This design was run with modified .lib files in place of the original ASAP7 PDK's. Gate delays, capacitances and power were changed (see the excerpt below), so these are not the results of the original ASAP7. The PDK's .lef, .gds and wire RC files are unchanged.

[src/rtl/alu_share_arbiter_pkg.sv]
// Shared RISC-V ALU types: the existing operation encoding plus a packed request
// bundle intended for future packed requester ports.
package alu_share_arbiter_pkg;

    localparam int XLEN = 32;

    typedef enum logic [3:0] {
        ALU_ADD  = 4'd0,
        ALU_SUB  = 4'd1,
        ALU_SLL  = 4'd2,
        ALU_SLT  = 4'd3,
        ALU_SLTU = 4'd4,
        ALU_XOR  = 4'd5,
        ALU_SRL  = 4'd6,
        ALU_SRA  = 4'd7,
        ALU_OR   = 4'd8,
        ALU_AND  = 4'd9
    } alu_op_e;

    typedef struct packed {
        logic [XLEN-1:0] src_a;
        logic [XLEN-1:0] src_b;
        alu_op_e         op;
    } alu_req_t;

endpackage

[src/rtl/alu.sv]
// Existing combinational ALU. Shifts use src_b[4:0]; SLT is signed, SLTU unsigned;
// encodings outside alu_op_e produce zero.
module alu
    import alu_share_arbiter_pkg::*;
(
    input  logic [XLEN-1:0] src_a,
    input  logic [XLEN-1:0] src_b,
    input  alu_op_e         op,
    output logic [XLEN-1:0] result
);

    logic [4:0] shamt;
    assign shamt = src_b[4:0];

    // Pure datapath decode of the operation.
    always_comb begin
        // NOTE: every path assigns result; the default stops a latch from being inferred.
        result = '0;
        case (op)
            ALU_ADD:  result = src_a + src_b;
            ALU_SUB:  result = src_a - src_b;
            ALU_SLL:  result = src_a << shamt;
            ALU_SLT:  result = {31'd0, $signed(src_a) < $signed(src_b)};
            ALU_SLTU: result = {31'd0, src_a < src_b};
            ALU_XOR:  result = src_a ^ src_b;
            ALU_SRL:  result = src_a >> shamt;
            ALU_SRA:  result = $unsigned($signed(src_a) >>> shamt);
            ALU_OR:   result = src_a | src_b;
            ALU_AND:  result = src_a & src_b;
            default:  result = '0;
        endcase
    end

endmodule

[src/rtl/alu_share_arbiter_rr_arbiter.sv]
// rr_arbiter: NUM_REQ-wide request vector in, one-hot grant (and its index) out.
// With ALU_ARB_RR_EN defined the search starts at a rotating pointer that moves past
// the winner whenever `advance` is high; otherwise it is a lowest-index-first
// priority encoder and no pointer state exists.
module rr_arbiter #(
    parameter int NUM_REQ = 2,
    parameter int ID_W    = (NUM_REQ > 1) ? $clog2(NUM_REQ) : 1
) (
    input  logic               clk,
    input  logic               rst,
    input  logic [NUM_REQ-1:0] req,
    input  logic               advance,
    output logic [NUM_REQ-1:0] grant,
    output logic [ID_W-1:0]    grant_idx
);

`ifdef ALU_ARB_RR_EN
    logic [ID_W-1:0] ptr_q, ptr_d;

    function automatic logic [ID_W-1:0] wrap_idx(input int base, input int ofs);
        return ID_W'((base + ofs) % NUM_REQ);
    endfunction

    // Rotating search: the first requester at or after the pointer wins.
    always_comb begin
        logic found;
        grant     = '0;
        grant_idx = '0;
        found     = 1'b0;
        for (int k = 0; k < NUM_REQ; k++) begin
            if (!found && req[wrap_idx(int'(ptr_q), k)]) begin
                found     = 1'b1;
                grant_idx = wrap_idx(int'(ptr_q), k);
            end
        end
        if (found) grant[grant_idx] = 1'b1;
    end

    // Pointer moves one past the winner only when the grant is actually taken.
    always_comb begin
        ptr_d = ptr_q;
        if (advance) begin
            ptr_d = (grant_idx == ID_W'(NUM_REQ - 1)) ? '0 : grant_idx + ID_W'(1);
        end
    end

    // Pointer register.
    always_ff @(posedge clk) begin
        if (rst) ptr_q <= '0;
        else     ptr_q <= ptr_d;
    end
`else
    logic unused_fixed_prio;
    assign unused_fixed_prio = ^{clk, rst, advance};

    // Fixed priority: lowest asserted index wins.
    always_comb begin
        logic found;
        grant     = '0;
        grant_idx = '0;
        found     = 1'b0;
        for (int k = 0; k < NUM_REQ; k++) begin
            if (!found && req[k]) begin
                found     = 1'b1;
                grant_idx = ID_W'(k);
            end
        end
        if (found) grant[grant_idx] = 1'b1;
    end
`endif

endmodule

[src/rtl/alu_share_arbiter.sv]
// alu_share_arbiter: shares one combinational ALU between NUM_REQ requesters and
// registers {result, requester id} into a single response slot.
// Build option: define ALU_ARB_RR_EN for round-robin, default is fixed priority.
module alu_share_arbiter
    import alu_share_arbiter_pkg::*;
#(
    parameter int NUM_REQ = 2,
    parameter int ID_W    = (NUM_REQ > 1) ? $clog2(NUM_REQ) : 1
) (
    input  logic                          clk,
    input  logic                          rst,
    input  logic    [NUM_REQ-1:0]         req_valid,
    output logic    [NUM_REQ-1:0]         req_ready,
    input  logic    [NUM_REQ-1:0][XLEN-1:0] req_src_a,
    input  logic    [NUM_REQ-1:0][XLEN-1:0] req_src_b,
    input  alu_op_e [NUM_REQ-1:0]         req_op,
    output logic                          rsp_valid,
    input  logic                          rsp_ready,
    output logic    [ID_W-1:0]            rsp_id,
    output logic    [XLEN-1:0]            rsp_result,
    output logic                          busy
);

    logic [NUM_REQ-1:0] grant;
    logic [ID_W-1:0]    grant_idx;
    logic               slot_free;
    logic               accept;
    logic [XLEN-1:0]    alu_result;

    logic            rsp_valid_q, rsp_valid_d;
    logic [ID_W-1:0] rsp_id_q, rsp_id_d;
    logic [XLEN-1:0] rsp_result_q, rsp_result_d;

    rr_arbiter #(
        .NUM_REQ (NUM_REQ),
        .ID_W    (ID_W)
    ) u_arb (
        .clk       (clk),
        .rst       (rst),
        .req       (req_valid),
        .advance   (accept),
        .grant     (grant),
        .grant_idx (grant_idx)
    );

    // Winner's operands go straight through the single ALU instance.
    alu u_alu (
        .src_a  (req_src_a[grant_idx]),
        .src_b  (req_src_b[grant_idx]),
        .op     (req_op[grant_idx]),
        .result (alu_result)
    );

    // A grant is only offered when the slot is empty or draining this cycle.
    always_comb begin
        slot_free = !rsp_valid_q || rsp_ready;
        req_ready = (rst || !slot_free) ? '0 : grant;
        accept    = |req_ready;
    end

    // Response slot: load on accept, empty on drain, otherwise hold.
    always_comb begin
        rsp_valid_d  = rsp_valid_q;
        rsp_id_d     = rsp_id_q;
        rsp_result_d = rsp_result_q;
        if (accept) begin
            rsp_valid_d  = 1'b1;
            rsp_id_d     = grant_idx;
            rsp_result_d = alu_result;
        end else if (rsp_ready) begin
            rsp_valid_d  = 1'b0;
        end
    end

    // Response register; reset clears the held payload as well as the valid flag.
    always_ff @(posedge clk) begin
        // NOTE: non-blocking assignments so every flop samples pre-edge values.
        if (rst) begin
            rsp_valid_q  <= 1'b0;
            rsp_id_q     <= '0;
            rsp_result_q <= '0;
        end else begin
            rsp_valid_q  <= rsp_valid_d;
            rsp_id_q     <= rsp_id_d;
            rsp_result_q <= rsp_result_d;
        end
    end

    assign rsp_valid  = rsp_valid_q;
    assign rsp_id     = rsp_id_q;
    assign rsp_result = rsp_result_q;
    assign busy       = rsp_valid_q && !rsp_ready;

endmodule

[config.mk]
export PLATFORM = asap7
export DESIGN_NAME = alu_share_arbiter
export DESIGN_NICKNAME = d
export VERILOG_FILES = /design/src/rtl/alu_share_arbiter_pkg.sv /design/src/rtl/alu.sv /design/src/rtl/alu_share_arbiter_rr_arbiter.sv /design/src/rtl/alu_share_arbiter.sv
export SDC_FILE = /design/constraint.sdc
export NUM_CORES = 1
export LEC_CHECK = 0
export BC_NLDM_LIB_FILES = /design/modified/asap7sc7p5t_AO_RVT_FF_nldm_211120.lib /design/modified/asap7sc7p5t_INVBUF_RVT_FF_nldm_220122.lib /design/modified/asap7sc7p5t_OA_RVT_FF_nldm_211120.lib /design/modified/asap7sc7p5t_SIMPLE_RVT_FF_nldm_211120.lib /design/modified/asap7sc7p5t_SEQ_RVT_FF_nldm_220123.lib
export BUFFER_PORTS_ARGS = -buffer_cell BUFx2_ASAP7_75t_R
export CORE_ASPECT_RATIO = 1.5
export CORE_MARGIN = 1
export CORE_UTILIZATION = 40
export CORNER = BC
export CTS_CLUSTER_SIZE = 30
export DETAILED_ROUTE_END_ITERATION = 12
export PLACE_DENSITY_LB_ADDON = 0.1
export SLEW_MARGIN = 20
export SYNTH_ARGS = -nofsm -noshare
export SYNTH_HDL_FRONTEND = slang
export SYNTH_SLANG_ARGS = --single-unit
[constraint.sdc]
# times in ps, capacitances in fF
create_clock -name clk -period 570 [get_ports clk]
set_input_delay 142.5 -clock clk [delete_from_list [all_inputs] [get_ports clk]]
set_output_delay 142.5 -clock clk [all_outputs]
set_load 2 [all_outputs]
[asap7_excerpts/config.mk]
# From asap7/config.mk (excerpt)
# A value set with ?= is a default, which the design's own settings replace.
export DONT_USE_CELLS          = *x1p*_ASAP7* *xp*_ASAP7*
export DONT_USE_CELLS          += SDF* ICG*
export PLACE_DENSITY ?= 0.60
export MIN_ROUTING_LAYER       ?= M2
export MIN_CLK_ROUTING_LAYER   ?= M4
export MAX_ROUTING_LAYER       ?= M7
[asap7_excerpts/tech.lef]
# From asap7/lef/asap7_tech_1x_201209.lef (excerpt)
LAYER M2
  TYPE ROUTING ;
  DIRECTION HORIZONTAL ;
  WIDTH 0.018 ;
  PITCH 0.045 0.036 ;
END M2
LAYER M3
  TYPE ROUTING ;
  DIRECTION VERTICAL ;
  PITCH 0.036 ;
  WIDTH 0.018 ;
END M3
LAYER M4
  TYPE ROUTING ;
  DIRECTION HORIZONTAL ;
  PITCH 0.048 ;
  WIDTH 0.024 ;
END M4
LAYER M5
  TYPE ROUTING ;
  DIRECTION VERTICAL ;
  PITCH 0.048 ;
  WIDTH 0.024 ;
END M5
LAYER M6
  TYPE ROUTING ;
  DIRECTION HORIZONTAL ;
  PITCH 0.064 ;
  WIDTH 0.032 ;
END M6
LAYER M7
  TYPE ROUTING ;
  DIRECTION VERTICAL ;
  PITCH 0.064 ;
  WIDTH 0.032 ;
  TYPE ROUTING ;
  DIRECTION VERTICAL ;
END M7
# From asap7/lef/asap7sc7p5t_28_R_1x_220121a.lef (excerpt)
SITE asap7sc7p5t
  CLASS CORE ;
  SIZE 0.054 BY 0.270 ;
END asap7sc7p5t
[asap7_excerpts/setRC.tcl]
# From asap7/setRC.tcl (excerpt)
# Resistance in kohm and capacitance in fF, per um of wire. Final timing uses extracted values instead.
set_layer_rc -layer M2 -resistance 4.62311E-02 -capacitance 1.84542E-01
set_layer_rc -layer M3 -resistance 3.63251E-02 -capacitance 1.53955E-01
set_layer_rc -layer M4 -resistance 2.03083E-02 -capacitance 1.89434E-01
set_layer_rc -layer M5 -resistance 1.93005E-02 -capacitance 1.71593E-01
set_layer_rc -layer M6 -resistance 1.18619E-02 -capacitance 1.76146E-01
set_layer_rc -layer M7 -resistance 1.25311E-02 -capacitance 1.47030E-01
set_wire_rc -signal -resistance 3.23151E-02 -capacitance 1.73323E-01
set_wire_rc -clock -resistance 5.13971E-02 -capacitance 1.44549E-01
[asap7_excerpts/modified/cells.lib]
/* modified .lib (not the original values) */
/* Excerpt of the modified library that the flow read. Cells: for some kinds of gate, the type with
   the most total area after synthesis (run 1). It also covers part of the worst setup path after
   synthesis (run 1). Some of that path's arcs have their delay table, with only the index points
   near the path's slews and loads. Of an arc's conditions, only those that set its delay on the
   path are kept. Further tables are examples, with their first few index points only. Units and
   nominal conditions, the same in each file, are given once. Other cells, attributes and tables are
   omitted. */
/* /design/modified/asap7sc7p5t_AO_RVT_FF_nldm_211120.lib (modified) */
library (asap7sc7p5t_AO_RVT_FF_nldm_211120) {
  delay_model : table_lookup;
  capacitive_load_unit (1,ff);
  leakage_power_unit : "1pW";
  time_unit : "1ps";
  voltage_unit : "1V";
  nom_voltage : 0.77;
  lu_table_template (delay_template_7x7_x1) {
    variable_1 : input_net_transition;
    variable_2 : total_output_net_capacitance;
  }
  power_lut_template (power_template_7x7_x1) {
    variable_1 : input_transition_time;
    variable_2 : total_output_net_capacitance;
  }
  cell (AO21x1_ASAP7_75t_R) {
    area : 0.08748;
    leakage_power () {
      value : 68.8927;
    }
    pin (Y) {
      direction : output;
      function : "(A1 * A2) + (B)";
      internal_power () {
        related_pin : "B";
        when : "(!A1 * !A2)";
        rise_power (power_template_7x7_x1) {
          index_1 ("5, 10");
          index_2 ("0.72, 1.44, 2.88");
          values ( \
            "0.211757, 0.221719, 0.230358", \
            "0.201589, 0.209787, 0.218729" \
          );
        }
      }
    }
    pin (A1) {
      direction : input;
      capacitance : 0.446406;
      rise_capacitance : 0.446406;
      fall_capacitance : 0.44035;
    }
    pin (A2) {
      direction : input;
      capacitance : 0.456605;
      rise_capacitance : 0.456605;
      fall_capacitance : 0.456481;
    }
    pin (B) {
      direction : input;
      capacitance : 0.456813;
      rise_capacitance : 0.451309;
      fall_capacitance : 0.456813;
    }
  }
  cell (AOI221x1_ASAP7_75t_R) {
    area : 0.20412;
    pin (Y) {
      direction : output;
      function : "(!A1 * !B1 * !C) + (!A1 * !B2 * !C) + (!A2 * !B1 * !C) + (!A2 * !B2 * !C)";
      timing () {
        related_pin : "B1";
        timing_sense : negative_unate;
        timing_type : combinational;
        when : "(A1 * !A2 * B2 * !C)";
        cell_rise (delay_template_7x7_x1) {
          index_1 ("10, 20");
          index_2 ("1.44, 2.88");
          values ( \
            "16.766, 23.6066", \
            "19.5107, 26.5143" \
          );
        }
      }
    }
    pin (A1) {
      direction : input;
      capacitance : 0.702477;
      rise_capacitance : 0.690193;
      fall_capacitance : 0.702477;
    }
    pin (A2) {
      direction : input;
      capacitance : 0.66939;
      rise_capacitance : 0.662205;
      fall_capacitance : 0.66939;
    }
    pin (B1) {
      direction : input;
      capacitance : 0.704202;
      rise_capacitance : 0.692978;
      fall_capacitance : 0.704202;
    }
    pin (B2) {
      direction : input;
      capacitance : 0.674783;
      rise_capacitance : 0.668123;
      fall_capacitance : 0.674783;
    }
    pin (C) {
      direction : input;
      capacitance : 0.686406;
      rise_capacitance : 0.686406;
      fall_capacitance : 0.68556;
    }
  }
}
/* /design/modified/asap7sc7p5t_INVBUF_RVT_FF_nldm_220122.lib (modified) */
library (asap7sc7p5t_INVBUF_RVT_FF_nldm_211120) {
  lu_table_template (delay_template_7x7_x1) {
    variable_1 : input_net_transition;
    variable_2 : total_output_net_capacitance;
  }
  cell (BUFx2_ASAP7_75t_R) {
    area : 0.0729;
    leakage_power () {
      value : 115.682;
    }
    pin (Y) {
      direction : output;
      function : "A";
    }
    pin (A) {
      direction : input;
      capacitance : 0.628976;
      rise_capacitance : 0.628976;
      fall_capacitance : 0.62861;
    }
  }
  cell (BUFx3_ASAP7_75t_R) {
    area : 0.08748;
    pin (Y) {
      direction : output;
      function : "A";
      timing () {
        related_pin : "A";
        timing_sense : positive_unate;
        timing_type : combinational;
        cell_fall (delay_template_7x7_x1) {
          index_1 ("5, 10, 20");
          index_2 ("5.76, 11.52, 23.04");
          values ( \
            "24.9182, 32.1627, 45.8678", \
            "27.3467, 34.5941, 48.3198", \
            "32.006, 39.2727, 52.9874" \
          );
        }
      }
    }
    pin (A) {
      direction : input;
      capacitance : 0.755929;
      rise_capacitance : 0.755769;
      fall_capacitance : 0.755929;
    }
  }
  cell (INVx1_ASAP7_75t_R) {
    area : 0.04374;
    leakage_power () {
      value : 54.7952;
    }
    pin (Y) {
      direction : output;
      function : "!A";
    }
    pin (A) {
      direction : input;
      capacitance : 0.738413;
      rise_capacitance : 0.738372;
      fall_capacitance : 0.738413;
    }
  }
  cell (INVx4_ASAP7_75t_R) {
    area : 0.08748;
    pin (Y) {
      direction : output;
      function : "!A";
      timing () {
        related_pin : "A";
        timing_sense : negative_unate;
        timing_type : combinational;
        cell_fall (delay_template_7x7_x1) {
          index_1 ("5, 10");
          index_2 ("2.88, 5.76, 11.52");
          values ( \
            "5.57429, 7.69885, 11.7964", \
            "6.92134, 9.55336, 13.7743" \
          );
        }
      }
    }
    pin (A) {
      direction : input;
      capacitance : 2.80076;
      rise_capacitance : 2.80076;
      fall_capacitance : 2.79678;
    }
  }
}
/* /design/modified/asap7sc7p5t_OA_RVT_FF_nldm_211120.lib (modified) */
library (asap7sc7p5t_OA_RVT_FF_nldm_211120) {
  lu_table_template (delay_template_7x7_x1) {
    variable_1 : input_net_transition;
    variable_2 : total_output_net_capacitance;
  }
  power_lut_template (power_template_7x7_x1) {
    variable_1 : input_transition_time;
    variable_2 : total_output_net_capacitance;
  }
  cell (OA211x2_ASAP7_75t_R) {
    area : 0.11664;
    leakage_power () {
      value : 167.002;
    }
    pin (Y) {
      direction : output;
      function : "(A1 * B * C) + (A2 * B * C)";
      internal_power () {
        related_pin : "C";
        when : "(!A1 * A2 * B)";
        rise_power (power_template_7x7_x1) {
          index_1 ("5, 10");
          index_2 ("1.44, 2.88");
          values ( \
            "0.24429, 0.250676", \
            "0.242024, 0.248194" \
          );
        }
      }
    }
    pin (A1) {
      direction : input;
      capacitance : 0.416698;
      rise_capacitance : 0.413212;
      fall_capacitance : 0.416698;
    }
    pin (A2) {
      direction : input;
      capacitance : 0.439223;
      rise_capacitance : 0.438952;
      fall_capacitance : 0.439223;
    }
    pin (B) {
      direction : input;
      capacitance : 0.336503;
      rise_capacitance : 0.336503;
      fall_capacitance : 0.331324;
    }
    pin (C) {
      direction : input;
      capacitance : 0.344391;
      rise_capacitance : 0.344391;
      fall_capacitance : 0.338139;
    }
  }
  cell (OAI21x1_ASAP7_75t_R) {
    area : 0.11664;
    pin (Y) {
      direction : output;
      function : "(!A1 * !A2) + (!B)";
      timing () {
        related_pin : "A2";
        timing_sense : negative_unate;
        timing_type : combinational;
        cell_rise (delay_template_7x7_x1) {
          index_1 ("5, 10, 20");
          index_2 ("1.44, 2.88");
          values ( \
            "14.1556, 19.6592", \
            "15.9452, 21.4733", \
            "19.0687, 25.0451" \
          );
        }
      }
    }
    pin (A1) {
      direction : input;
      capacitance : 0.954192;
      rise_capacitance : 0.954192;
      fall_capacitance : 0.943188;
    }
    pin (A2) {
      direction : input;
      capacitance : 0.830768;
      rise_capacitance : 0.82976;
      fall_capacitance : 0.830768;
    }
    pin (B) {
      direction : input;
      capacitance : 1.06175;
      rise_capacitance : 1.06127;
      fall_capacitance : 1.06175;
    }
  }
}
/* /design/modified/asap7sc7p5t_SIMPLE_RVT_FF_nldm_211120.lib (modified) */
library (asap7sc7p5t_SIMPLE_RVT_FF_nldm_250407) {
  lu_table_template (delay_template_7x7) {
    variable_1 : input_net_transition;
    variable_2 : total_output_net_capacitance;
  }
  power_lut_template (power_template_7x7) {
    variable_1 : input_transition_time;
    variable_2 : total_output_net_capacitance;
  }
  cell (AND2x2_ASAP7_75t_R) {
    area : 0.08748;
    cell_leakage_power : 140.74;
    leakage_power () {
      value : 140.74;
    }
    pin (Y) {
      direction : output;
      function : "(A * B)";
      timing () {
        related_pin : "B";
        timing_sense : positive_unate;
        timing_type : combinational;
        cell_rise (delay_template_7x7) {
          index_1 ("20, 40, 80");
          index_2 ("1.44, 2.88");
          values ( \
            "20.1679, 22.8671", \
            "23.976, 26.7297", \
            "28.93, 31.7341" \
          );
        }
      }
      internal_power () {
        related_pin : "B";
        rise_power (power_template_7x7) {
          index_1 ("5, 10");
          index_2 ("1.44, 2.88, 5.76");
          values ( \
            "0.687194, 0.710142, 0.73223", \
            "0.676803, 0.696862, 0.721184" \
          );
        }
      }
    }
    pin (A) {
      direction : input;
      capacitance : 0.520285;
      rise_capacitance : 0.520285;
      fall_capacitance : 0.509897;
    }
    pin (B) {
      direction : input;
      capacitance : 0.53085;
      rise_capacitance : 0.530048;
      fall_capacitance : 0.53085;
    }
  }
  cell (FAx1_ASAP7_75t_R) {
    area : 0.20412;
    pin (CON) {
      direction : output;
      function : "(!A * !B) + (!A * !CI) + (!B * !CI)";
      timing () {
        related_pin : "CI";
        timing_sense : negative_unate;
        timing_type : combinational;
        when : "(!A * B)";
        cell_rise (delay_template_7x7) {
          index_1 ("20, 40");
          index_2 ("0.72, 1.44, 2.88");
          values ( \
            "20.6792, 25.1525, 33.931", \
            "26.4932, 31.9327, 41.2334" \
          );
        }
      }
    }
    pin (SN) {
      direction : output;
      function : "(A * B * !CI) + (A * !B * CI) + (!A * B * CI) + (!A * !B * !CI)";
    }
    pin (A) {
      direction : input;
      capacitance : 1.90025;
      rise_capacitance : 1.90025;
      fall_capacitance : 1.8985;
    }
    pin (B) {
      direction : input;
      capacitance : 2.08504;
      rise_capacitance : 2.082;
      fall_capacitance : 2.08504;
    }
    pin (CI) {
      direction : input;
      capacitance : 1.5357;
      rise_capacitance : 1.53361;
      fall_capacitance : 1.5357;
    }
  }
  cell (MAJx2_ASAP7_75t_R) {
    area : 0.13122;
    cell_leakage_power : 176.069;
    leakage_power () {
      value : 176.069;
    }
    pin (Y) {
      direction : output;
      function : "(A * B) + (A * C) + (B * C)";
    }
    pin (A) {
      direction : input;
      capacitance : 0.613883;
      rise_capacitance : 0.613883;
      fall_capacitance : 0.613598;
    }
    pin (B) {
      direction : input;
      capacitance : 1.16315;
      rise_capacitance : 1.15287;
      fall_capacitance : 1.16315;
    }
    pin (C) {
      direction : input;
      capacitance : 1.00167;
      rise_capacitance : 0.999294;
      fall_capacitance : 1.00167;
    }
  }
  cell (NAND2x1_ASAP7_75t_R) {
    area : 0.08748;
    cell_leakage_power : 75.9437;
    leakage_power () {
      value : 75.9437;
    }
    pin (Y) {
      direction : output;
      function : "(!A) + (!B)";
      timing () {
        related_pin : "A";
        timing_sense : negative_unate;
        timing_type : combinational;
        cell_rise (delay_template_7x7) {
          index_1 ("5, 10, 20");
          index_2 ("0.72, 1.44, 2.88");
          values ( \
            "10.3141, 12.9771, 18.1536", \
            "12.494, 15.1729, 20.3846", \
            "16.3514, 19.5389, 24.9561" \
          );
        }
      }
    }
    pin (A) {
      direction : input;
      capacitance : 0.884764;
      rise_capacitance : 0.884764;
      fall_capacitance : 0.857154;
    }
    pin (B) {
      direction : input;
      capacitance : 0.886051;
      rise_capacitance : 0.884731;
      fall_capacitance : 0.886051;
    }
  }
  cell (NOR2x1_ASAP7_75t_R) {
    area : 0.08748;
    cell_leakage_power : 62.8459;
    leakage_power () {
      value : 62.8459;
    }
    pin (Y) {
      direction : output;
      function : "(!A * !B)";
      timing () {
        related_pin : "A";
        timing_sense : negative_unate;
        timing_type : combinational;
        cell_rise (delay_template_7x7) {
          index_1 ("5, 10");
          index_2 ("0.72, 1.44, 2.88");
          values ( \
            "7.20765, 9.21438, 13.1393", \
            "8.5023, 10.5731, 14.5176" \
          );
        }
      }
    }
    pin (A) {
      direction : input;
      capacitance : 0.99139;
      rise_capacitance : 0.958003;
      fall_capacitance : 0.99139;
    }
    pin (B) {
      direction : input;
      capacitance : 1.00481;
      rise_capacitance : 1.00481;
      fall_capacitance : 1.00303;
    }
  }
  cell (OR3x1_ASAP7_75t_R) {
    area : 0.08748;
    cell_leakage_power : 57.5173;
    leakage_power () {
      value : 57.5173;
    }
    pin (Y) {
      direction : output;
      function : "(A) + (B) + (C)";
    }
    pin (A) {
      direction : input;
      capacitance : 0.660232;
      rise_capacitance : 0.660232;
      fall_capacitance : 0.658992;
    }
    pin (B) {
      direction : input;
      capacitance : 0.619319;
      rise_capacitance : 0.607475;
      fall_capacitance : 0.619319;
    }
    pin (C) {
      direction : input;
      capacitance : 0.652731;
      rise_capacitance : 0.639495;
      fall_capacitance : 0.652731;
    }
  }
  cell (OR4x1_ASAP7_75t_R) {
    area : 0.10206;
    pin (Y) {
      direction : output;
      function : "(A) + (B) + (C) + (D)";
      timing () {
        related_pin : "C";
        timing_sense : positive_unate;
        timing_type : combinational;
        cell_fall (delay_template_7x7) {
          index_1 ("5, 10, 20");
          index_2 ("1.44, 2.88, 5.76");
          values ( \
            "42.6769, 49.8746, 61.9928", \
            "44.0235, 51.2293, 63.3503", \
            "46.7215, 53.9278, 66.053" \
          );
        }
      }
    }
    pin (A) {
      direction : input;
      capacitance : 0.663499;
      rise_capacitance : 0.663499;
      fall_capacitance : 0.661934;
    }
    pin (B) {
      direction : input;
      capacitance : 0.619781;
      rise_capacitance : 0.608165;
      fall_capacitance : 0.619781;
    }
    pin (C) {
      direction : input;
      capacitance : 0.618457;
      rise_capacitance : 0.605663;
      fall_capacitance : 0.618457;
    }
    pin (D) {
      direction : input;
      capacitance : 0.636747;
      rise_capacitance : 0.622837;
      fall_capacitance : 0.636747;
    }
  }
  cell (XOR2x2_ASAP7_75t_R) {
    area : 0.16038;
    cell_leakage_power : 152.988;
    leakage_power () {
      value : 152.988;
    }
    pin (Y) {
      direction : output;
      function : "(A * !B) + (!A * B)";
      timing () {
        related_pin : "A";
        timing_sense : non_unate;
        timing_type : combinational;
        cell_rise (delay_template_7x7) {
          index_1 ("5, 10, 20");
          index_2 ("1.44, 2.88");
          values ( \
            "29.3386, 32.6221", \
            "31.2022, 34.491", \
            "34.4434, 37.7349" \
          );
        }
      }
    }
    pin (A) {
      direction : input;
      capacitance : 0.716995;
      rise_capacitance : 0.661478;
      fall_capacitance : 0.716995;
    }
    pin (B) {
      direction : input;
      capacitance : 0.778853;
      rise_capacitance : 0.778853;
      fall_capacitance : 0.774144;
    }
  }
}
/* /design/modified/asap7sc7p5t_SEQ_RVT_FF_nldm_220123.lib (modified) */
library (asap7sc7p5t_SEQ_RVT_FF_nldm_220123) {
  lu_table_template (delay_template_7x7) {
    variable_1 : input_net_transition;
    variable_2 : total_output_net_capacitance;
  }
  cell (DFFHQNx1_ASAP7_75t_R) {
    area : 0.2916;
    leakage_power () {
      value : 197.414;
    }
    pin (QN) {
      direction : output;
      function : "IQN";
      timing () {
        related_pin : "CLK";
        timing_sense : non_unate;
        timing_type : rising_edge;
        cell_rise (delay_template_7x7) {
          index_1 ("5, 10, 20");
          index_2 ("0.72, 1.44, 2.88");
          values ( \
            "49.2822, 54.1459, 62.098", \
            "51.5786, 56.3842, 64.3454", \
            "55.3219, 60.1885, 68.1392" \
          );
        }
      }
    }
    pin (CLK) {
      direction : input;
      capacitance : 0.422828;
      rise_capacitance : 0.419134;
      fall_capacitance : 0.422828;
    }
    pin (D) {
      direction : input;
      capacitance : 0.503293;
      rise_capacitance : 0.503293;
      fall_capacitance : 0.501597;
    }
    ff (IQN,IQNN) {
      clocked_on : "CLK";
      next_state : "!D";
    }
  }
}
Results with the modified .lib:
# Cells and area after synthesis (run 1), for the excerpt's cell types
# synth_cell_usage
cell,count,total_area_um2
AO21x1,287,25.107
OA211x2,161,18.779
AND2x2,161,14.084
BUFx2,153,11.154
DFFHQNx1,34,9.914
OR3x1,93,8.136
XOR2x2,47,7.538
NAND2x1,67,5.861
OAI21x1,46,5.365
OR4x1,52,5.307
INVx1,117,5.118
MAJx2,34,4.461
AOI221x1,16,3.266
NOR2x1,32,2.799
BUFx3,22,1.925
FAx1,2,0.408
INVx4,1,0.087
other types (30),771,93.604
all cells,2096,222.914

# Cell delays on the worst setup path before layout (run 1)
# OpenSTA, ideal clock, no wires.
# synth_path_start
kind,input to register
input_arrival_ps,142.5
# synth_arcs
cell,arc,edges,input_slew_ps,output_load_fF,arc_delay_ps,out_arrival_ps
INVx4,A->Y,rise->fall,0.0,5.69,5.8,148.3
BUFx12f,A->Y,fall->fall,9.1,10.15,22.5,170.8
OAI21x1,A2->Y,fall->rise,13.1,1.79,18.3,189.1
AND2x2,B->Y,rise->rise,25.3,2.53,23.2,212.3
INVx1,A->Y,rise->fall,12.9,1.38,10.3,222.6
BUFx3,A->Y,fall->fall,12.3,6.05,28.8,251.4
BUFx2,A->Y,fall->fall,20.1,5.80,36.6,287.9
FAx1,CI->CON,fall->rise,26.5,0.74,22.7,310.6
INVx1,A->Y,rise->fall,33.4,1.05,12.5,323.1
OR5x1,A->Y,fall->fall,15.4,0.55,40.4,363.6
AND3x2,B->Y,fall->fall,15.9,2.54,19.1,382.7
OA211x2,A1->Y,fall->fall,10.0,1.76,35.7,418.4
OR4x1,C->Y,fall->fall,18.0,1.95,48.7,467.2
AO21x1,A2->Y,fall->fall,24.8,1.92,27.1,494.3
AOI221x1,B1->Y,fall->rise,16.6,2.32,22.8,517.1
AO211x2,A1->Y,rise->rise,34.5,0.41,33.1,550.2
OA211x2,A1->Y,rise->rise,8.6,0.63,28.0,578.2
BUFx2,A->Y,rise->rise,11.8,0.50,20.2,598.4
# synth_capture
arrival_time_ps,598.4
required_ps,547.8
setup_slack_ps,-50.6

Results with the modified .lib:
==> impl_metrics.json, run 1 <==
{
  "status": "finished, violations left",
  "violations": "setup timing",
  "synth_comb_area_leader": "compound AO/OA/AOI/OAI gates",
  "crit_start": "req_valid[1]",
  "max_cap_violations": 0,
  "place.gp.congestion": 0.744,
  "synthCells": 2096,
  "drive_gt1_share_pct": 53.1,
  "final_area_um2": 267,
  "power.leakage_uw": 0.225,
  "fmax_ghz": 1.75,
  "mostFrequentLayoutCell": "BUFx3",
  "synth_cell_type_count": 47,
  "placementRows": 106,
  "via_count": 25400,
  "track_usage_pct": 18.4,
  "fin_crit_ps": 571,
  "wirelength_mm": 10.6,
  "slew_viol_final": 0,
  "powerDensity_nw_per_um2": 5050,
  "drcViolationCount": 0,
  "rsz0062_at_grt": "no",
  "tns_ps": -0.623,
  "m4_length_mm": 1.25,
  "crit_buf_inv": 5,
  "wl_per_cell_um": 3.92,
  "ys_ff_latch": 34,
  "worst_hold_path_type": "flop to flop",
  "critPathMaxFanout": 35,
  "ys_seq_area_share_pct": 4.45,
  "fin_nets": 2636,
  "fp.dieH_um": 30.9,
  "r2r_end": "rsp_result[18]",
  "ys.flop_type": "DFFHQNx1",
  "max-slew-margin-rel_pct": 60.8,
  "avgSynthCellArea_um2": 0.106,
  "antennaDiodeCount": 0,
  "critical_path.max_stage_delay_ps": 51,
  "synth_nets": 2239,
  "synth_xor_area_share_pct": 6.55,
  "crit_type": "input port to flop",
  "yosys_warnings": 1,
  "dpl_cell_area_um2": 266,
  "dp_hpwl_mm": 9.16,
  "synth_compound_area_share_pct": 49.3,
  "grt_pass1_wl_mm": 14.4,
  "htreeDepth": 2,
  "fill_cells": 3176,
  "whs_endpoint": "rsp_result[3]",
  "grt_pass1_vias": 21300,
  "skew_ps": 1.54,
  "drtPass1Iterations": 4,
  "drt_iter0_drc": 767,
  "grt_max_degree": 39,
  "numCtsBuffers": 5,
  "hold_violations": 0,
  "grt_overflow_total": 0,
  "cp.required_ps": 623,
  "synth.cell_area_um2": 223,
  "cp.depth": 14,
  "path_clk_slew_ps": 16,
  "synthArstFlopShare_pct": 0,
  "setup_slack_ps": -0.623,
  "finalCritPeriodShare_pct": 100,
  "portBuffers": 177,
  "finalSetupViolations": 1,
  "io_pins": 178,
  "die_w_um": 21.3,
  "cts_setup_buffers": 0,
  "worstPathCellList": "BUFx3 > BUFx6f > BUFx6f > BUFx3 > AO21x1 > NAND2x2 > BUFx3 > AOI21x1 > OAI21x1 > AO221x1 > AO221x1 > AOI21x1 > OR4x1 > OA211x2",
  "ant_nets": 0,
  "reg2regPathDepth": 9,
  "path_common_cell": "BUFx3",
  "cp_top_family": "compound AO/OA/AOI/OAI gates",
  "fp.coreArea_um2": 550,
  "cts_tree": "done",
  "preCtsSetupSlack_ps": -56.6,
  "worstSetupEndpointType": "flop",
  "dr_wl_m3_mm": 5.29,
  "tightest_slew_ps": 125,
  "whs_path_depth": 1,
  "worstPathArrival_ps": 624,
  "clockBufferDepth": 2,
  "p_total_uw": 1350,
  "min_from": "rsp_result[3]",
  "start_kind": "input port",
  "final_cell_mix": "BUFx3 (344), AO21x1 (287), BUFx2 (175)",
  "cp_slowest_cell": "OR4x1",
  "m2_length_mm": 3.22,
  "ir_drop_mv": 1.96,
  "die-area_um2": 658,
  "syn_to_final_growth_pct": 19.9,
  "r2r_start": "rsp_valid",
  "yosys.area_share.simple_pct": 28.7,
  "via_per_inst": 9.40,
  "initial_core_util_pct": 40.5,
  "worstSkewPairLatency_ps": 56,
  "hold_buffers": 0,
  "cts_num_sinks": 34,
  "final_util_pct": 48.6,
  "root_buffer": "BUFx8",
  "cts_resized": 0,
  "synth_adder_area_share_pct": 2.18,
  "r2r_setup_slack_ps": 238
}
-- worst max path at each step --
stage	end	slack (ps)
floorplan	rsp_result[16]	-20
global placement	rsp_result[0]	-57
detailed placement	rsp_result[0]	-57
CTS	rsp_result[0]	15
global route	rsp_result[0]	3
finish	rsp_result[0]	-0.6
-- cells in the mapped netlist, types with 17 or more instances --
| cell | instances | area, um^2 |
|---|---|---|
| XNOR2x2 | 44 | 7.06 |
| XOR2x2 | 47 | 7.54 |
| OA21x2 | 135 | 13.8 |
| OR3x1 | 93 | 8.14 |
| DFFHQNx1 | 34 | 9.91 |
| OAI21x1 | 46 | 5.37 |
| AND3x1 | 152 | 13.3 |
| AO211x2 | 31 | 7.23 |
| OR4x1 | 52 | 5.31 |
| INVx1 | 117 | 5.12 |
| AO221x1 | 75 | 10.9 |
| OR2x2 | 74 | 6.47 |
| AND2x2 | 161 | 14.1 |
| AO32x1 | 25 | 2.92 |
| AOI211x1 | 17 | 2.97 |
| MAJx2 | 34 | 4.46 |
| NOR2x1 | 32 | 2.80 |
| BUFx3 | 22 | 1.92 |
| AOI21x1 | 55 | 6.42 |
| BUFx2 | 153 | 11.2 |
| NAND2x1 | 67 | 5.86 |
| OA211x2 | 161 | 18.8 |
| AO21x1 | 287 | 25.1 |
| AND4x1 | 59 | 6.02 |
-- per-layer routing --
layer	GRT usage, %	up-vias	part of all wire, %
M1	-	8774	-
M2	36.1	13800	30
M3	40.0	2461	50
M4	4.44	377	12
M5	8.63	5	7.8
M6	0	0	0.038
M7	0	-	0
-- state kept, by name, indices dropped and copies added (netlist names) --
| name | cells |
|---|---|
| rsp_result | 32 |
| rsp_id | 1 |
| rsp_valid | 1 |
-- cell families (layout without fill, tap and decap cells) --
group           Yosys count  after routing
fa+ha+maj                36             36
xor+xnor                 91             91
flops                    34             34
buf+inv                 303            701
compound gates          928            928
simple gates            704            704
-- final cells by class --
type                            instances  area, um^2  area share, %
Clock buffer                            7        1.34          0.502
Clock inverter                          1      0.0875         0.0327
Inverter                              119        5.64           2.11
Multi-Input combinational cell       1759         193           72.3
Sequential cell                        34        9.91           3.71
Tap cell                              212        6.18           2.31
Timing Repair Buffer                  574        50.9           19.0
-- through the flow --
step,hold WS (ps),std cells
3_3_place_gp,60.4,2698
2_1_floorplan,56.9,2096
4_1_cts,61.8,2706
6_report,61.3,2706
3_5_place_dp,60.5,2698
5_1_grt,63.5,2706
-- report_power, final --
part / internal, uW / switching (uW) / leakage [uW] / total, uW
sequential: 104 / 3.71 / 0.00720 / 107
combinational: 670 / 446 / 0.216 / 1120
clock: 90.9 / 35.0 / 0.00173 / 126
total: 864 / 485 / 0.225 / 1350
(Power assumes the default switching activity.)
==> inputs of run 2 (changes only) <==
- CTS_BUF_LIST: default -> BUFx8_ASAP7_75t_R
Results with the modified .lib:
==> run 2 against run 1 <==
  * The flow now finishes without violations
  * Total power shrank 2.4%
  * Via count grew 0.40%
  * Global-route usage is essentially flat
  * Die area is the same
  * Design area shrank 0.13%
==> impl_metrics.json, run 2 (synthesized netlist as in run 1, its figures left out) <==
{
  "whs_path_depth": 1,
  "wl_per_cell_um": 3.91,
  "place.gp.congestion": 0.744,
  "max_cap_violations": 0,
  "syn_to_final_growth_pct": 19.8,
  "path_clk_slew_ps": 16,
  "fp.dieH_um": 30.9,
  "power.leakage_uw": 0.225,
  "via_count": 25500,
  "root_buffer": "BUFx8",
  "cts_tree": "done",
  "dp_cells": 2698,
  "via_per_inst": 9.44,
  "dr_wl_m3_mm": 5.26,
  "multi_input_area_um2": 193,
  "die_w_um": 21.3,
  "fill_cells": 3175,
  "finalSetupViolations": 0,
  "preCtsSetupSlack_ps": -56.6,
  "crit_start": "req_valid[1]",
  "hold_violations": 0,
  "drive_gt1_share_pct": 53.1,
  "r2r_start": "rsp_valid",
  "numCtsBuffers": 5,
  "finalCritPeriodShare_pct": 99.3,
  "tightest_slew_ps": 125,
  "tns_ps": 0,
  "htreeDepth": 2,
  "placementRows": 106,
  "drtPass1Iterations": 5,
  "cts_resized": 0,
  "drcViolationCount": 0,
  "critPathMaxFanout": 35,
  "fmax_ghz": 1.77,
  "worstSetupEndpointType": "flop",
  "fin_nets": 2636,
  "track_usage_pct": 18.4,
  "r2r_end": "rsp_result[18]",
  "antennaDiodeCount": 0,
  "worstSkewPairLatency_ps": 56,
  "initial_core_util_pct": 40.5,
  "dp_hpwl_mm": 9.16,
  "grt_pass1_wl_mm": 14.4,
  "fin_crit_ps": 566,
  "ant_nets": 0,
  "max-slew-margin-rel_pct": 61.1,
  "setup_slack_ps": 4.13,
  "cts_num_sinks": 34,
  "cp.depth": 14,
  "min_from": "rsp_result[3]",
  "timing.hold.ws_ps": 61.3,
  "r2r_setup_slack_ps": 240,
  "start_kind": "input port",
  "wirelength_mm": 10.6,
  "worstPathCellList": "BUFx3 > BUFx6f > BUFx6f > BUFx3 > AO21x1 > NAND2x2 > BUFx3 > AOI21x1 > OAI21x1 > AO221x1 > AO221x1 > AOI21x1 > OR4x1 > OA211x2",
  "seqCellArea_um2": 9.91,
  "path_common_cell": "BUFx3",
  "ir_drop_mv": 1.93,
  "worst_hold_path_type": "flop to flop",
  "status": "finished, final reports clean",
  "rsz0062_at_grt": "no",
  "cp_slowest_cell": "OR4x1",
  "m4_length_mm": 1.31,
  "final_cell_mix": "BUFx3 (344), AO21x1 (287), BUFx2 (175)",
  "cp_top_family": "compound AO/OA/AOI/OAI gates",
  "grt_max_degree": 39,
  "cp.required_ps": 623,
  "hold_buffers": 0,
  "powerDensity_nw_per_um2": 4930,
  "p_total_uw": 1320,
  "worstPathArrival_ps": 619,
  "io_pins": 178,
  "die-area_um2": 658,
  "whs_endpoint": "rsp_result[3]",
  "grt_overflow_total": 0,
  "reg2regPathDepth": 9,
  "crit_type": "input port to flop",
  "skew_ps": 1.65,
  "drt_iter0_drc": 779,
  "mostFrequentLayoutCell": "BUFx3",
  "cts_setup_buffers": 0,
  "critical_path.max_stage_delay_ps": 51,
  "clockBufferDepth": 2,
  "crit_buf_inv": 5,
  "grt_pass1_vias": 21300,
  "largest_reg_flops": 32,
  "m2_length_mm": 3.16,
  "fin_cells": 2706,
  "slew_viol_final": 0,
  "fp.coreArea_um2": 550,
  "portBuffers": 177
}
[run 2: through the flow]
step                      cell area (um^2)  utilization (%)
final                                  267             48.5
after global routing                   267             48.5
after CTS                              267             48.5
after detailed placement               266             48.3
after global placement                 266             48.3
after floorplan                        223                -
[run 2: how the worst max path moves through the flow]
stage / endpoint / slack, ps
after floorplan: rsp_result[16] / -20
final: rsp_result[0] / 4
after CTS: rsp_result[0] / 15
after global placement: rsp_result[0] / -57
after global routing: rsp_result[0] / 3
after detailed placement: rsp_result[0] / -57
[run 2: where the power goes]
group	internal (uW)	leakage, uW	switching (uW)
logic	669	0.216	446
registers	104	0.00720	3.74
clock network	59.1	0.00123	34.6
[run 2: metal layers]
layer  GRT usage [%]  part of all wire, %  vias up
M7                 0                    0        -
M6                 0                0.047        0
M5              8.63                  8.0        4
M4              4.46                   12      422
M3              40.0                   50     2520
M2              36.1                   30    13800
M1                 -                    -     8774
[run 2: final cells by class]
type                       count  share of cell area, %
clock inverter                 3                 0.0765
sequential                    34                   3.71
clock buffer                   5                  0.328
multi-input combinational   1759                   72.4
timing repair buffer         574                   19.1
tap                          212                   2.32
inverter                     119                   2.11
[run 2: worst reg2reg max path, stage delays in order, from the launching register on]
cell and delay (ps):
DFFHQNx1 60, NOR2x1 20, NOR2x1 16, NAND2x1 18
AO21x1 52, BUFx3 47, AO221x1 30, AO21x1 25
AO21x1 26, OA211x2 35
==> inputs of run 3 (changes only) <==
- CORE_UTILIZATION: 40 -> 30
- SKIP_CTS_REPAIR_TIMING: default -> 1
Results with the modified .lib:
==> run 3 against run 2 <==
  * Non-clock buffer count up 17
  * Clock-buffer cell count is the same
  * First-iteration DRC count shrank 3.0%
  * Final cell count is 1.9% higher
  * Combinational power barely moved
  * Register-to-register slack worse by 5 ps
  * Critical path depth down 1
  * Global-route usage shrank 2.5 points
  * Flip-flop and latch count is the same
  * Clock skew increased by 0.60 ps
  * Critical path type unchanged
  * Largest cell class unchanged
==> impl_metrics.json, run 3 (synthesized netlist as in run 1, its figures left out) <==
{
  "status": "finished, final reports clean",
  "wirelength_mm": 11.9,
  "slew_viol_final": 0,
  "finalSetupViolations": 0,
  "worstPathCellList": "BUFx3 > INVx3 > BUFx6f > BUFx6f > AND3x1 > OR4x1 > OA211x2 > OA21x2 > AO32x1 > OR3x1 > OR4x1 > OR3x1 > OA31x2",
  "syn_to_final_growth_pct": 20.9,
  "htreeDepth": 2,
  "drcViolationCount": 0,
  "critPathMaxFanout": 20,
  "max_cap_violations": 0,
  "cts_tree": "done",
  "die-area_um2": 858,
  "crit_buf_inv": 4,
  "fp.coreArea_um2": 737,
  "grt_pass1_wl_mm": 15.8,
  "dp_hpwl_mm": 10.4,
  "via_count": 25500,
  "m4_length_mm": 1.08,
  "cp_top_family": "simple AND/OR/NAND/NOR gates",
  "fin_nets": 2653,
  "via_per_inst": 9.25,
  "dr_wl_m3_mm": 6.23,
  "grt_max_degree": 41,
  "largest_reg_flops": 32,
  "io_pins": 178,
  "max-slew-margin-rel_pct": 55.0,
  "clockBufferDepth": 2,
  "tightest_slew_ps": 144,
  "ir_drop_mv": 1.63,
  "root_buffer": "BUFx8",
  "fp.dieH_um": 35.4,
  "powerDensity_nw_per_um2": 4980,
  "dp_cells": 2749,
  "rsz0062_at_grt": "no",
  "cp.required_ps": 627,
  "fmax_ghz": 1.76,
  "initial_core_util_pct": 30.2,
  "fill_cells": 4002,
  "final_cell_mix": "BUFx3 (363), AO21x1 (287), BUFx2 (175)",
  "drive_gt1_share_pct": 53.4,
  "fin_crit_ps": 569,
  "skew_ps": 2.24,
  "drtPass1Iterations": 4,
  "tns_ps": 0,
  "path_clk_slew_ps": 17,
  "final_util_pct": 36.5,
  "fin_cells": 2757,
  "critical_path.max_stage_delay_ps": 59,
  "place.gp.congestion": 0.715,
  "crit_type": "input port to flop",
  "power.leakage_uw": 0.226,
  "cp_slowest_cell": "OA211x2",
  "antennaDiodeCount": 0,
  "dpl_cell_area_um2": 268,
  "hold_violations": 0,
  "numCtsBuffers": 5,
  "m2_length_mm": 3.86,
  "start_kind": "input port",
  "wl_per_cell_um": 4.32,
  "track_usage_pct": 16.0,
  "worstPathArrival_ps": 626,
  "final_area_um2": 269,
  "mostFrequentLayoutCell": "BUFx3",
  "worst_hold_path_type": "flop to flop",
  "placementRows": 123,
  "grt_overflow_total": 0,
  "drt_iter0_drc": 756,
  "grt_pass1_vias": 21500,
  "finalCritPeriodShare_pct": 99.9,
  "ant_nets": 0,
  "worstSetupEndpointType": "flop",
  "cts_num_sinks": 34,
  "worstSkewPairLatency_ps": 58,
  "portBuffers": 177,
  "die_w_um": 24.3
}
==> run 3: cell count changes in the layout (fill, tap and decap cells not counted) <==
cell / before / now
BUFx4f: 0 / 1
BUFx3: 344 / 363
BUFx6f: 55 / 51
BUFx12f: 0 / 1
==> run 3: layer usage <==
layer  vias up  track usage (%)  part of all wire [%]
M7           -            0.205                  0.14
M5           4             6.07                   6.1
M1        8808                -                     -
M2       14400             31.5                    32
M3        2034             36.0                    52
M4         279             2.92                   9.0
M6           2           0.0657                 0.050
==> run 3: final cells by class <==
type / count / area, um^2 / share of cell area (%)
multi-input cells: 1759 / 193 / 71.7
repair buffers: 591 / 52.3 / 19.4
flip-flops and latches: 34 / 9.91 / 3.68
well taps: 246 / 7.17 / 2.66
inverters: 119 / 5.64 / 2.09
clock buffers: 5 / 0.875 / 0.325
clock inverters: 3 / 0.204 / 0.0758
==> run 3: report_power, final <==
| group | internal, uW | switching (uW) | leakage, uW | total [uW] |
|---|---|---|---|---|
| logic | 679 | 459 | 0.217 | 1140 |
| registers | 104 | 3.62 | 0.00720 | 107 |
| clock network | 59.2 | 37.0 | 0.00123 | 96.2 |
==> run 3: final timing paths <==
| path | startpoint | end | slack (ps) | cells after the start |
|---|---|---|---|---|
| setup reg to reg | rsp_valid | rsp_result[21] | 235 | 9 |
| hold reg to reg | rsp_result[9] | rsp_result[9] | 61 | 1 |
| hold / removal | rsp_result[9] | rsp_result[9] | 61 | 1 |
| setup / recovery | req_valid[0] | rsp_result[29] | 0.6 | 13 |
==> run 3: per-stage QoR <==
step	hold slack [ps]	setup slack (ps)	power, uW
6_report	61.3	0.585	1340
5_1_grt	64.9	0.429	1360
4_1_cts	62.0	11.9	1320
3_5_place_dp	61.0	-62.3	1230
3_3_place_gp	60.8	-60.0	1230
2_1_floorplan	56.9	-19.5	888
